<file path="src/rtl/uart_tx_pkg.sv">
// Shared types and constants for the UART TX frame serializer.
package uart_tx_pkg;

    // One state per kind of bit currently on the line.
    typedef enum logic [2:0] {
        IDLE,
        START,
        DATA,
        PARITY,
        STOP
    } tx_state_e;

    localparam logic PAR_EVEN  = 1'b0;
    localparam logic PAR_ODD   = 1'b1;
    localparam logic START_BIT = 1'b0;
    localparam logic STOP_BIT  = 1'b1;

endpackage

</file>
<file path="src/rtl/uart_tx_par_calc.sv">
// Combinational parity of a data word for the selected parity type.
module uart_tx_par_calc
    import uart_tx_pkg::*;
#(
    parameter int unsigned DATA_W = 8
) (
    input  logic [DATA_W-1:0] data,
    input  logic              par_typ,
    output logic              par_bit
);

    // Even parity makes the total count of ones even; odd inverts it.
    always_comb begin
        par_bit = (par_typ == PAR_EVEN) ? ^data : ~^data;
    end

endmodule

</file>
<file path="src/rtl/uart_tx_frame_ser.sv">
// UART transmit frame serializer: start, DATA_W data bits LSB first,
// optional parity, one or two stop bits, one bit per CLK cycle.
module uart_tx_frame_ser
    import uart_tx_pkg::*;
#(
    parameter int unsigned DATA_W = 8
) (
    input  logic              CLK,
    input  logic              RST,
    input  logic [DATA_W-1:0] P_DATA,
    input  logic              DATA_VALID,
    input  logic              PAR_EN,
    input  logic              PAR_TYP,
    input  logic              STOP2,
    output logic              TX_OUT,
    output logic              BUSY
);

    localparam int unsigned     CNT_W    = (DATA_W > 1) ? $clog2(DATA_W) : 1;
    localparam logic [CNT_W-1:0] CNT_LAST = CNT_W'(DATA_W - 1);

    tx_state_e         state_q;
    logic [DATA_W-1:0] shreg_q;
    logic [CNT_W-1:0]  bit_cnt_q;
    logic              par_en_q;
    logic              stop2_q;
    logic              par_bit_q;
    logic              stop_cnt_q;
    logic              par_bit;
    logic              accept;

    uart_tx_par_calc #(
        .DATA_W (DATA_W)
    ) u_par_calc (
        .data    (P_DATA),
        .par_typ (PAR_TYP),
        .par_bit (par_bit)
    );

    // BUSY is low only in IDLE and in the last stop bit, so this is also
    // the back-to-back accept point.
    assign accept = DATA_VALID && !BUSY;

    // Frame FSM; TX_OUT and BUSY are registered from the next-state bit select.
    always_ff @(posedge CLK or negedge RST) begin
        if (!RST) begin
            state_q    <= IDLE;
            shreg_q    <= '0;
            bit_cnt_q  <= '0;
            par_en_q   <= 1'b0;
            stop2_q    <= 1'b0;
            par_bit_q  <= 1'b0;
            stop_cnt_q <= 1'b0;
            TX_OUT     <= STOP_BIT;
            BUSY       <= 1'b0;
        end else if (accept) begin
            state_q    <= START;
            shreg_q    <= P_DATA;
            bit_cnt_q  <= '0;
            par_en_q   <= PAR_EN;
            stop2_q    <= STOP2;
            par_bit_q  <= par_bit;
            stop_cnt_q <= 1'b0;
            TX_OUT     <= START_BIT;
            BUSY       <= 1'b1;
        end else begin
            case (state_q)
                IDLE: begin
                    TX_OUT <= STOP_BIT;
                    BUSY   <= 1'b0;
                end
                START: begin
                    state_q   <= DATA;
                    TX_OUT    <= shreg_q[0];
                    shreg_q   <= shreg_q >> 1;
                    bit_cnt_q <= '0;
                end
                DATA: begin
                    if (bit_cnt_q == CNT_LAST) begin
                        if (par_en_q) begin
                            state_q <= PARITY;
                            TX_OUT  <= par_bit_q;
                        end else begin
                            state_q    <= STOP;
                            TX_OUT     <= STOP_BIT;
                            BUSY       <= stop2_q;
                            stop_cnt_q <= 1'b0;
                        end
                    end else begin
                        TX_OUT    <= shreg_q[0];
                        shreg_q   <= shreg_q >> 1;
                        bit_cnt_q <= bit_cnt_q + 1'b1;
                    end
                end
                PARITY: begin
                    state_q    <= STOP;
                    TX_OUT     <= STOP_BIT;
                    BUSY       <= stop2_q;
                    stop_cnt_q <= 1'b0;
                end
                STOP: begin
                    if (stop2_q && !stop_cnt_q) begin
                        // Second stop bit is the last one: release BUSY now.
                        stop_cnt_q <= 1'b1;
                        TX_OUT     <= STOP_BIT;
                        BUSY       <= 1'b0;
                    end else begin
                        state_q <= IDLE;
                        TX_OUT  <= STOP_BIT;
                        BUSY    <= 1'b0;
                    end
                end
                default: begin
                    state_q <= IDLE;
                    TX_OUT  <= STOP_BIT;
                    BUSY    <= 1'b0;
                end
            endcase
        end
    end

endmodule

</file>
<file path="config.mk">
export PLATFORM = asap7
export DESIGN_NAME = uart_tx_frame_ser
export DESIGN_NICKNAME = d
export VERILOG_FILES = /design/src/rtl/uart_tx_pkg.sv /design/src/rtl/uart_tx_par_calc.sv /design/src/rtl/uart_tx_frame_ser.sv
export SDC_FILE = /design/constraint.sdc
export NUM_CORES = 1
export LEC_CHECK = 0
export BUFFER_PORTS_ARGS = -buffer_cell BUFx2_ASAP7_75t_R
export CAP_MARGIN = 40
export CORE_MARGIN = 1
export CORE_UTILIZATION = 40
export CORNER = BC
export DETAILED_ROUTE_END_ITERATION = 8
export PLACE_DENSITY = 0.68
export SETUP_SLACK_MARGIN = 15.0
export SLEW_MARGIN = 40
export SYNTH_ARGS = -nofsm -noshare
export SYNTH_HDL_FRONTEND = slang
export SYNTH_SLANG_ARGS = --single-unit
</file>
<file path="constraint.sdc">
# times in ps, capacitances in fF
create_clock -name CLK -period 260 [get_ports CLK]
set_clock_uncertainty 15 [all_clocks]
set_input_delay 26 -clock CLK [delete_from_list [all_inputs] [get_ports CLK]]
set_output_delay 26 -clock CLK [all_outputs]
set_load 1 [all_outputs]
</file>
# After elaboration in Yosys (flattened, before gate mapping)
# Index checks and enable logic that the tools add are counted.
[op_classes]
addsub = 1
eq_ne = 12
mux = 25
n_reduce_logical = 13
[ops]
columns = ["cell", "n"]
rows = [
  ["3-bit 2-to-1 mux", 6],
  ["8-bit 2-to-1 mux", 2],
  ["8-bit case mux with 2 select lines", 1],
  ["3-bit inequality test (second input constant)", 5],
  ["3-bit case mux with 5 select lines", 1],
  ["1-bit 2-to-1 mux", 11],
  ["8-bit XNOR reduction", 1],
  ["8-bit parity", 1],
  ["3-bit by 2-bit equality test with 1-bit output (second input constant)", 2],
  ["3-bit equality test (second input constant)", 2],
  ["1-bit case mux with 3 select lines", 2],
  ["3-bit case mux with 2 select lines", 1],
  ["3-bit AND reduction", 2],
  ["2-bit inequality test (second input constant)", 2],
  ["4-bit AND reduction", 1],
  ["4-bit nonzero test", 1],
  ["3-bit by 1-bit adder with 3-bit output (second input constant)", 1],
  ["3-bit by 1-bit equality test with 1-bit output (second input constant)", 1],
  ["3-bit zero test", 1],
  ["3-bit nonzero test", 1],
  ["1-bit logical AND", 2],
  ["1-bit zero test", 2],
  ["1-bit case mux with 2 select lines", 1],
  ["2-bit AND reduction", 1],
]
[totals]
ff_bits = 20
in_bits = 14
output_inout_bits = 2
word_cells = 60

# Longest topological paths before layout
# Gate-level depths: netlist (run 1).
[depth]
ltp_word = 5
ltp_mapped = 6
mapped_depth_nobuf = 5

# Hierarchy
# A second synthesis (run 1) with hierarchy kept.
[unflattened]
hier_cells = 120
area_unflattened_um2 = 17.409
[modules_own_cells]
columns = ["module", "n_inst", "cells_each", "area_each_um2", "seq_area_each_um2"]
rows = [
  ["uart_tx_frame_ser", 1, 112, 16.082, 7.582],
  ["uart_tx_par_calc", 1, 8, 1.327, 0.000],
]

# Worst setup path before layout (run 1)
# No wires, ideal clock.
[synth_timing]
path_kind = "flip-flop to flip-flop"
startpoint = "register bit_cnt_q[0]"
endpoint = "register shreg_q[6]"
setup_ps = 14.7
t_arrival_ps = 161.0
t_required_ps = 230.3
path_slack_ps = 69.2
path_stages_with_launch = 7
path_cell_list = "DFFASRHQNx1 OR3x1 AND3x1 OA21x2 BUFx2 NAND2x1 AO31x2"
[synth_between]
elab_chain_cells = 3
[synth_lines]
columns = ["item", "line_no", "text"]
rows = [
  ["start: declaration", "uart_tx_frame_ser.sv:24", "logic [CNT_W-1:0] bit_cnt_q;"],
  ["start signal: assignment", "uart_tx_frame_ser.sv:92", "bit_cnt_q <= bit_cnt_q + 1'b1;"],
  ["3-bit equality test", "uart_tx_frame_ser.sv:79", "if (bit_cnt_q == CNT_LAST) begin"],
  ["3-bit inequality test (no source line)", "n/a", ""],
  ["2-bit AND reduction (no source line)", "n/a", ""],
  ["end signal: assignment", "uart_tx_frame_ser.sv:75", "shreg_q <= shreg_q >> 1;"],
  ["end signal: assignment", "uart_tx_frame_ser.sv:91", "shreg_q <= shreg_q >> 1;"],
  ["end: declaration", "uart_tx_frame_ser.sv:23", "logic [DATA_W-1:0] shreg_q;"],
]
# Every way passes these cells.
# A chain may end at the register's enable or synchronous reset.

# Worst setup path in the final report (run 1)
[layout_timing]
startpoint = "register bit_cnt_q[0]"
endpoint = "register bit_cnt_q[1]"
[layout_between]
elab_chain_cells = 4
word_cells_on_any_way = 7
cone_classes = "add/sub (1); eq/ne (2); mux (3); reduce/logical (1)"
[layout_lines]
columns = ["item", "line_no", "text"]
rows = [
  ["3-bit by 1-bit adder with 3-bit output", "uart_tx_frame_ser.sv:92", ""],
  ["3-bit 2-to-1 mux", "uart_tx_frame_ser.sv:79", ""],
  ["3-bit case mux with 2 select lines", "uart_tx_frame_ser.sv:67", "case (state_q)"],
  ["3-bit 2-to-1 mux", "uart_tx_frame_ser.sv:56", "end else if (accept) begin"],
]
# Several ways; a longest one is shown, not always the timed one. The select of a mux whose other input is x is not followed.

==> results.sh, run 1 <==
export IMPL_nNetsFinal=186
export IMPL_grt_overflow_total=0
export IMPL_fillCellCount=241
export IMPL_wirelength_m2_um=117
export IMPL_slew_violations=0
export IMPL_initial_utilization=0.422
export IMPL_setup_tns_ps=0
export IMPL_insertion_delay_ps=35
export IMPL_rsz0062_at_grt="no"
export IMPL_dieArea_um2=76.8
export IMPL_first_global_vias=1253
export IMPL_switching_share=0.415
export IMPL_yosys_cell_types_count=28
export IMPL_synth_top_cell_by_area="DFFASRHQNx1"
export IMPL_status="completed"
export IMPL_timing_rr_start="bit_cnt_q[0]$_DFFE_PN0P_"
export IMPL_post_cts_setup_buffers=0
export IMPL_port_buffers=15
export IMPL_synth_comb_area_leader="compound AO/OA/AOI/OAI gates"
export IMPL_worst_r2r_path_depth=5
export IMPL_end_kind="flop"
export IMPL_die_h_um=8.77
export IMPL_core_um2=43.4
export IMPL_synth_cell_area_um2=18.3
export IMPL_synthAdderAreaFrac=0
export IMPL_worst_pin_slew_ps=72.8
export IMPL_cp_buffers_inverters=0
export IMPL_synth_async_reset_ratio=1.00
export IMPL_synth_compound_area_frac=0.234
export IMPL_critical_path_arrival_ps=215
export IMPL_hold_path_depth=3
export IMPL_clk_pin_slew_worst_paths_ps=26
export IMPL_seqPwrFrac=0.362
export IMPL_required_ps=267
export IMPL_drv_cap=0
export IMPL_relSlewSlack=0.772
export IMPL_critPathLaunch="bit_cnt_q[0]$_DFFE_PN0P_"
export IMPL_pin_count=16
export IMPL_place_gp_congestion=0.493
export IMPL_max_freq_mhz=4810
export IMPL_drive_above_1_share=0.363
export IMPL_drtAntennaViolNets=0
export IMPL_clock_sinks=20
export IMPL_synthCells=123
export IMPL_synth_commonest_cells="20 x DFFASRHQNx1, 16 x NAND2x1, 12 x AND3x1, 12 x INVx1, 9 x AO21x1"
export IMPL_finalPower_mw=0.670
export IMPL_grtUsageTotal=0.0576
export IMPL_period_minus_slack_ps=208
export IMPL_wl_um=330
export IMPL_post_synth_cell_area_avg_um2=0.149
export IMPL_cts_root_buf="BUFx2"
export IMPL_critPathLaunchType="flop"
export IMPL_synthXorXnorAreaFrac=0.0701
export IMPL_worstSetupPathType="flop to flop"
export IMPL_path_max_fanout=11
export IMPL_placementRows=24
export IMPL_hold_end="shreg_q[7]$_DFFE_PN0P_"
export IMPL_antennaDiodeCount=0
export IMPL_cts_path_max_buffers=2
export IMPL_min_period_over_period=0.800
export IMPL_setup_viol=0
export IMPL_ys_seq_elements=20
export IMPL_numCtsBuffers=3
export IMPL_yosysSeqAreaShare=0.414
export IMPL_pwr_share_comb=0.534
export IMPL_viasPerCell=5.86
export IMPL_wl_per_cell_um=1.51
export IMPL_reg2reg_to="bit_cnt_q[1]$_DFFE_PN0P_"
export IMPL_hold_start="P_DATA[7]"
export IMPL_area_delta_synth_final_pct=24.4
export IMPL_synthMostInstantiatedCell="DFFASRHQNx1"
export IMPL_synthSimpleGateAreaFrac=0.222
export IMPL_synth_area_leaders="DFFASRHQNx1 41%, AO31x2 8.9%, NAND2x1 7.6%, AND3x1 5.7%, XNOR2x2 5.3%"
export IMPL_hold_viol=0
export IMPL_powerDensity_mw_per_mm2=29400
export IMPL_wl_m4_um=24
export IMPL_vias=1284
export IMPL_dr_pass1_iters=4
export IMPL_crit_family="compound AO/OA/AOI/OAI gates"
export IMPL_netlist_area_leader_share=0.414
export IMPL_p_sw_mw=0.278
export IMPL_cpPeakStageDelay_ps=59
export IMPL_route_m3_wl_um=176
export IMPL_p_leak_nw=10.6
export IMPL_fp_dieW_um=8.77
export IMPL_dp_hpwl_um=247
export IMPL_htreeDepth=1
export IMPL_internal_power_mw=0.392
export IMPL_yosys_warnings=1
export IMPL_grt_pass1_wl_um=560
export IMPL_grt_max_degree=20
export IMPL_vdd_drop_max_v=0.00440
export IMPL_reg2reg_slack_ps=52
export IMPL_drc=0
export IMPL_synth_ff_type="DFFASRHQNx1"
export IMPL_p_clk_frac=0.103
export IMPL_hold_class="primary input to flop"
export IMPL_drt_iter0_drc=56
export IMPL_cts_tree="built"
export IMPL_slowest_stage="DFFASRHQNx1"
export IMPL_worstPathCellList="OR3x1, AND3x1, OAI21x1, AO22x1, AO21x1"
-- placed cells by master, fill, tap and decap left out --
master / count
BUFx2: 33
DFFASRHQNx1: 20
TIEHIx1: 20
NAND2x1: 16
INVx1: 12
AND3x1: 12
AO21x1: 9
AO31x2: 7
XNOR2x2: 6
OA21x2: 4
AO32x1: 4
AND2x2: 3
NOR2x1: 3
OR3x1: 2
NOR3x1: 2
AOI21x1: 2
XOR2x2: 2
AO22x1: 2
BUFx3: 2
AND5x1: 1
NAND2x2: 1
AND4x2: 1
AO32x2: 1
AO21x2: 1
OAI21x1: 1
AND4x1: 1
OR5x1: 1
AO221x1: 1
BUFx8: 1
-- worst register-to-register path: stages (launching register included) --
cell and delay (ps):
DFFASRHQNx1 59, OR3x1 28, AND3x1 19, OAI21x1 36
AO22x1 25, AO21x1 14
-- sequential cells by signal, summed over array words and instances (netlist names) --
name        cells
shreg_q         8
par_en_q        1
bit_cnt_q       3
TX_OUT          1
state_q         3
stop_cnt_q      1
par_bit_q       1
stop2_q         1
BUSY            1
-- worst max-delay path by stage --
stage                               endpoint  cells past startpoint  slack, ps
finish              bit_cnt_q[1]$_DFFE_PN0P_                      5         52
global route        bit_cnt_q[1]$_DFFE_PN0P_                      5         48
CTS                 bit_cnt_q[1]$_DFFE_PN0P_                      5         54
detailed placement  bit_cnt_q[1]$_DFFE_PN0P_                      5         58
global placement    bit_cnt_q[1]$_DFFE_PN0P_                      5         62
floorplan             shreg_q[6]$_DFFE_PN0P_                      6         69
-- final cells by class --
class                           count  area (µm²)  area share
Clock buffer                        4       0.394      0.0173
Inverter                           12       0.525      0.0230
Multi-Input combinational cell     83        9.64       0.423
Sequential cell                    20        7.58       0.333
Tap cell                           48        1.40      0.0615
Tie cell                           20       0.875      0.0384
Timing Repair Buffer               32        2.36       0.104
-- metrics by stage --
stage          setup WS (ps)  instances  hold slack, ps  cell area [µm²]   util
2_1_floorplan           69.2        142           -14.8             19.1      -
3_3_place_gp            62.4        200            21.4             21.3  0.491
3_5_place_dp            58.5        200            21.8             21.3  0.491
4_1_cts                 53.7        219            2.98             22.8  0.525
5_1_grt                 47.6        219            2.92             22.8  0.525
6_report                52.0        219            2.92             22.8  0.525
-- power by group through the flow --
stage	clock network [mW]	registers [mW]	logic, mW
after global placement	0	0.246	0.348
after floorplan	0	0.234	0.331
after global routing	0.0725	0.247	0.375
after detailed placement	0	0.246	0.352
final	0.0691	0.243	0.358
after CTS	0.0701	0.243	0.359
-- per-layer routing --
layer  vias to the layer above  share of wire  GRT usage
M7                           -              0          0
M6                           0              0          0
M5                           0          0.036     0.0230
M4                          13          0.073     0.0129
M3                          65           0.53      0.121
M2                         703           0.35      0.122
M1                         503              -          -
-- cell families (layout without fill, tap and decap cells) --
kind of cell    Yosys count  in the layout
xor+xnor                  8              8
simple gates             43             43
compound gates           32             32
flops                    20             20
other cells               1             20
buf+inv                  19             48
-- what timing repair did --
item                      CTS  global route
hold buffers               15             0
hold endpoints to repair   30             0
gates resized for setup     0             0
(Power assumes the default switching activity.)
==> run 2: changes to the inputs <==
==> constraint.sdc (replaced) <==
# times in ps, capacitances in fF
create_clock -name CLK -period 200 [get_ports CLK]
set_clock_uncertainty 15 [all_clocks]
set_input_delay 20 -clock CLK [delete_from_list [all_inputs] [get_ports CLK]]
set_output_delay 20 -clock CLK [all_outputs]
set_load 1 [all_outputs]
==> results.sh, run 2 (synthesis gave the netlist of run 1 again) <==
export IMPL_status="completed"
export IMPL_core_um2=43.4
export IMPL_critical_path_arrival_ps=187
export IMPL_nNetsFinal=196
export IMPL_drt_iter0_drc=78
export IMPL_grtUsageTotal=0.0586
export IMPL_drtAntennaViolNets=0
export IMPL_numCtsBuffers=3
export IMPL_setup_tns_ps=0
export IMPL_rsz0062_at_grt="no"
export IMPL_min_period_over_period=0.900
export IMPL_setup_ws_ps=20.1
export IMPL_max_freq_mhz=5560
export IMPL_powerDensity_mw_per_mm2=38100
export IMPL_largest_register_ffs=8
export IMPL_placementRows=24
export IMPL_final_common_cell="BUFx2"
export IMPL_p_leak_nw=11.8
export IMPL_hold_ws_ps=1.38
export IMPL_hold_viol=0
export IMPL_wl_um=342
export IMPL_setup_viol=0
export IMPL_initial_utilization=0.422
export IMPL_antennaDiodeCount=0
export IMPL_clock_sinks=20
export IMPL_dr_pass1_iters=3
export IMPL_vdd_drop_max_v=0.00657
export IMPL_drive_above_1_share=0.406
export IMPL_grt_max_degree=21
export IMPL_wl_per_cell_um=1.50
export IMPL_place_gp_congestion=0.482
export IMPL_final_cell_mix="33 x BUFx2, 20 x DFFASRHQNx1, 20 x TIEHIx1"
export IMPL_insertion_delay_ps=34
export IMPL_cts_tree="built"
export IMPL_place_ws_ps=11.1
export IMPL_period_minus_slack_ps=180
export IMPL_drv_cap=0
export IMPL_relSlewSlack=0.794
export IMPL_first_global_vias=1284
export IMPL_clk_pin_slew_worst_paths_ps=23
export IMPL_final_cells=228
export IMPL_viasPerCell=5.96
export IMPL_die_h_um=8.77
export IMPL_slew_violations=0
export IMPL_regMostFlops="shreg_q"
export IMPL_port_buffers=15
export IMPL_reg_top3="shreg_q x8, bit_cnt_q x3, state_q x3"
export IMPL_fp_dieW_um=8.77
export IMPL_worstSetupPathType="flop to flop"
export IMPL_pin_count=16
export IMPL_dieArea_um2=76.8
export IMPL_grt_pass1_wl_um=571
export IMPL_end_kind="flop"
export IMPL_dp_hpwl_um=246
export IMPL_grt_overflow_total=0
export IMPL_vias=1359
export IMPL_hold_class="primary input to flop"
export IMPL_utilization=0.543
export IMPL_drc=0
export IMPL_htreeDepth=1
export IMPL_cts_path_max_buffers=2
export IMPL_dp_cells=206
export IMPL_path_max_fanout=8
export IMPL_critPathLaunchType="flop"
export IMPL_area_delta_synth_final_pct=28.7
export IMPL_cts_root_buf="BUFx2"
export IMPL_required_ps=207
export IMPL_worst_pin_slew_ps=66.1
-- run 2: final timing paths --
path                                             start                     end  slack [ps]  cells after the start
worst max-delay path            state_q[1]$_DFFE_PN0P_  shreg_q[5]$_DFFE_PN0P_          20                      6
worst min-delay path                         P_DATA[6]  shreg_q[6]$_DFFE_PN0P_           1                      4
worst max register to register  state_q[1]$_DFFE_PN0P_  shreg_q[5]$_DFFE_PN0P_          20                      6
worst min register to register   par_bit_q$_DFFE_PN0P_   par_bit_q$_DFFE_PN0P_          37                      2
max in group asynchronous                          RST        TX_OUT$_DFF_PN1_         124                      4
min in group asynchronous                          RST  shreg_q[5]$_DFFE_PN0P_          11                      4
-- run 2: layout make-up --
type	count	area [µm²]
repair buffers	42	3.30
well taps	48	1.40
multi-input cells	83	9.65
flip-flops and latches	20	7.58
fillers	215	19.8
clock buffers	3	0.219
tie cells	20	0.875
inverters	12	0.539
-- run 2: critical path, stage by stage, from the launching register on --
cell and delay (ps):
DFFASRHQNx1 51, INVx2 15, AND3x2 26, OAI21x1 13, BUFx6f 19, NAND2x1 11, AO31x2 17
-- run 2: metal layers --
| layer | vias up | wire (µm) | part of all wire | track usage |
|---|---|---|---|---|
| M4 | 15 | 22 | 0.064 | 0.0139 |
| M5 | 0 | 13 | 0.038 | 0.0275 |
| M7 | - | 0 | 0 | 0 |
| M6 | 0 | 0 | 0 | 0 |
| M2 | 755 | 127 | 0.37 | 0.124 |
| M3 | 67 | 178 | 0.52 | 0.120 |
| M1 | 522 | - | - | - |
-- run 2: power breakdown --
part	switching (mW)	internal, mW	leakage (nW)
clock network	0.0435	0.0206	0.130
logic	0.266	0.266	9.41
registers	0.0589	0.241	2.24
-- run 2: timing repair --
item                                    4_1_cts  5_1_grt
gates cloned                                  0        0
setup buffers                                 3        1
endpoints found under the setup margin        9        7
pin swaps                                     0        0
hold endpoints to repair                     30        1
hold buffers                                 14        1
gates resized for setup                       2        1
-- run 2: per-stage QoR --
step | power, mW | cell area (µm²)
after detailed placement | 0.798 | 21.8
after global placement | 0.791 | 21.8
after floorplan | 0.747 | 19.2
after global routing | 0.927 | 23.6
final | 0.897 | 23.6
after CTS | 0.892 | 23.4
==> run 3: changes to the inputs <==
--- a/config.mk
+++ b/config.mk
@@ -16,4 +16,6 @@
 export SLEW_MARGIN = 40
 export SYNTH_ARGS = -nofsm -noshare
 export SYNTH_HDL_FRONTEND = slang
+export SYNTH_HIERARCHICAL = 1
+export SYNTH_MINIMUM_KEEP_SIZE = 0
 export SYNTH_SLANG_ARGS = --single-unit
==> results.sh, run 3 <==
export IMPL_status="completed"
export IMPL_worstSetupPathType="flop to flop"
export IMPL_worst_pin_slew_ps=64.9
export IMPL_synth_ff_type="DFFASRHQNx1"
export IMPL_clock_sinks=20
export IMPL_critical_path_arrival_ps=189
export IMPL_yosysSeqAreaShare=0.436
export IMPL_synth_area_leaders="DFFASRHQNx1 44%, AO21x1 7.5%, OA21x2 5.9%, NOR2x1 5.5%, AOI21x1 5.4%"
export IMPL_cpPeakStageDelay_ps=47
export IMPL_utilization=0.540
export IMPL_first_global_vias=1307
export IMPL_critPathLaunchType="flop"
export IMPL_ys_seq_elements=20
export IMPL_netlist_area_leader_share=0.436
export IMPL_final_cell_mix="29 x BUFx2, 20 x DFFASRHQNx1, 20 x TIEHIx1"
export IMPL_dr_pass1_iters=2
export IMPL_cts_tree="built"
export IMPL_synthMostInstantiatedCell="DFFASRHQNx1"
export IMPL_worstPathCellList="OR3x2, AND3x1, BUFx3, OA21x2, OA21x2, AOI21x1"
export IMPL_grt_overflow_total=0
export IMPL_vias=1340
export IMPL_drc=0
export IMPL_grtUsagem2=0.122
export IMPL_setup_ws_ps=19.1
export IMPL_wl_per_cell_um=1.50
export IMPL_p_leak_nw=12.0
export IMPL_initial_utilization=0.411
export IMPL_max_freq_mhz=5530
export IMPL_grt_pass1_wl_um=563
export IMPL_fillCellCount=224
export IMPL_crit_family="compound AO/OA/AOI/OAI gates"
export IMPL_slew_violations=0
export IMPL_pin_count=16
export IMPL_synth_cell_area_um2=17.4
export IMPL_use_m4=0.0165
export IMPL_cp_buffers_inverters=1
export IMPL_setup_tns_ps=0
export IMPL_core_um2=42.3
export IMPL_synth_commonest_cells="20 x DFFASRHQNx1, 15 x AO21x1, 11 x NOR2x1"
export IMPL_drt_iter0_drc=27
export IMPL_insertion_delay_ps=35
export IMPL_vdd_drop_max_v=0.00539
export IMPL_post_synth_cell_area_avg_um2=0.145
export IMPL_synth_async_reset_ratio=1.00
export IMPL_path_max_fanout=5
export IMPL_required_ps=208
export IMPL_synth_comb_area_leader="compound AO/OA/AOI/OAI gates"
export IMPL_dp_hpwl_um=237
export IMPL_min_period_over_period=0.904
export IMPL_yosys_cell_types_count=30
export IMPL_synthXorXnorAreaFrac=0.0762
export IMPL_relSlewSlack=0.797
export IMPL_viasPerCell=5.90
export IMPL_grt_max_degree=21
export IMPL_numCtsBuffers=3
export IMPL_setup_viol=0
export IMPL_synthAdderAreaFrac=0
export IMPL_synthCells=120
export IMPL_clk_pin_slew_worst_paths_ps=28
export IMPL_grtUsageTotal=0.0595
export IMPL_place_ws_ps=9.44
export IMPL_place_gp_congestion=0.501
export IMPL_htreeDepth=1
export IMPL_grt_busiest_layer="M3"
export IMPL_final_common_cell="BUFx2"
export IMPL_wl_m4_um=31
export IMPL_antennaDiodeCount=0
export IMPL_reg_top3="shreg_q x8, bit_cnt_q x3, state_q x3"
export IMPL_area_delta_synth_final_pct=31.2
export IMPL_nNetsFinal=194
export IMPL_powerDensity_mw_per_mm2=29800
export IMPL_drive_above_1_share=0.402
export IMPL_fp_dieW_um=8.60
export IMPL_drv_cap=0
export IMPL_regMostFlops="shreg_q"
export IMPL_rsz0062_at_grt="yes"
export IMPL_largest_register_ffs=8
export IMPL_period_minus_slack_ps=181
export IMPL_drtAntennaViolNets=0
export IMPL_dieArea_um2=73.9
export IMPL_yosys_warnings=33
export IMPL_port_buffers=15
export IMPL_synth_compound_area_frac=0.245
export IMPL_cpMostUsedCell="OA21x2"
export IMPL_m3_usage=0.128
export IMPL_cts_root_buf="BUFx2"
export IMPL_hold_viol=0
export IMPL_placementRows=24
export IMPL_cts_path_max_buffers=2
export IMPL_finalPower_mw=0.681
export IMPL_slowest_stage="DFFASRHQNx1"
export IMPL_synth_top_cell_by_area="DFFASRHQNx1"
export IMPL_hold_class="primary input to flop"
export IMPL_wl_um=341
export IMPL_end_kind="flop"
export IMPL_synthSimpleGateAreaFrac=0.183
export IMPL_route_m3_wl_um=184
export IMPL_wirelength_m2_um=115
export IMPL_die_h_um=8.60
run 3: area by class of cell:
type / count / area, µm² / area share
inverters: 11 / 0.496 / 0.0217
tie cells: 20 / 0.875 / 0.0383
well taps: 48 / 1.40 / 0.0613
clock buffers: 3 / 0.219 / 0.00957
clock inverters: 1 / 0.0729 / 0.00319
repair buffers: 41 / 3.32 / 0.146
multi-input cells: 83 / 8.88 / 0.389
flip-flops and latches: 20 / 7.58 / 0.332
run 3: stage by stage:
stage / area (µm²) / cells / hold slack, ps
3_3_place_gp: 20.7 / 201 / 15.0
4_1_cts: 22.4 / 223 / 1.63
2_1_floorplan: 18.2 / 139 / -20.8
5_1_grt: 22.8 / 227 / 1.75
6_report: 22.8 / 227 / 2.06
3_5_place_dp: 20.7 / 201 / 15.7
run 3: cell families (layout without fill, tap and decap cells):
logic type / after synthesis / in the layout
flops: 20 / 20
buf+inv: 17 / 56
compound gates: 41 / 42
simple gates: 33 / 33
other cells: 1 / 20
xor+xnor: 8 / 8
run 3: power by group:
group | internal (mW) | switching (mW) | total, mW
clock network | 0.0233 | 0.0495 | 0.0727
logic | 0.180 | 0.177 | 0.358
registers | 0.210 | 0.0412 | 0.251
run 3: timing repair:
item | in CTS | in global routing
setup buffers | 6 | 4
pin swaps | 0 | 2
cloned | 1 | 0
setup endpoints to repair | 10 | 12
hold buffers | 11 | 0
gates resized for setup | 0 | 2
endpoints found under the hold margin | 25 | 0
run 3: worst paths after layout:
check / startpoint / to / slack, ps / depth (start not counted)
setup reg to reg: bit_cnt_q[1]$_DFFE_PN0P_ / shreg_q[2]$_DFFE_PN0P_ / 19 / 6
min in group asynchronous: RST / state_q[0]$_DFFE_PN0P_ / 9 / 4
hold reg to reg: shreg_q[1]$_DFFE_PN0P_ / shreg_q[1]$_DFFE_PN0P_ / 26 / 1
hold / removal: P_DATA[3] / shreg_q[3]$_DFFE_PN0P_ / 2 / 5
setup / recovery: bit_cnt_q[1]$_DFFE_PN0P_ / shreg_q[2]$_DFFE_PN0P_ / 19 / 6
max in group asynchronous: RST / TX_OUT$_DFF_PN1_ / 129 / 4
run 3: per-layer routing:
layer  vias to the layer above  part of all wire
M3                          77              0.54
M4                          11             0.091
M7                           -                 0
M5                           0             0.032
M1                         504                 -
M2                         748              0.34
M6                           0                 0
run 3: tightest hold or removal path, stage by stage:
cell     delay (ps)
BUFx2            12
NOR2x1            7
AO21x1           10
OA21x2           13
AOI21x1           5
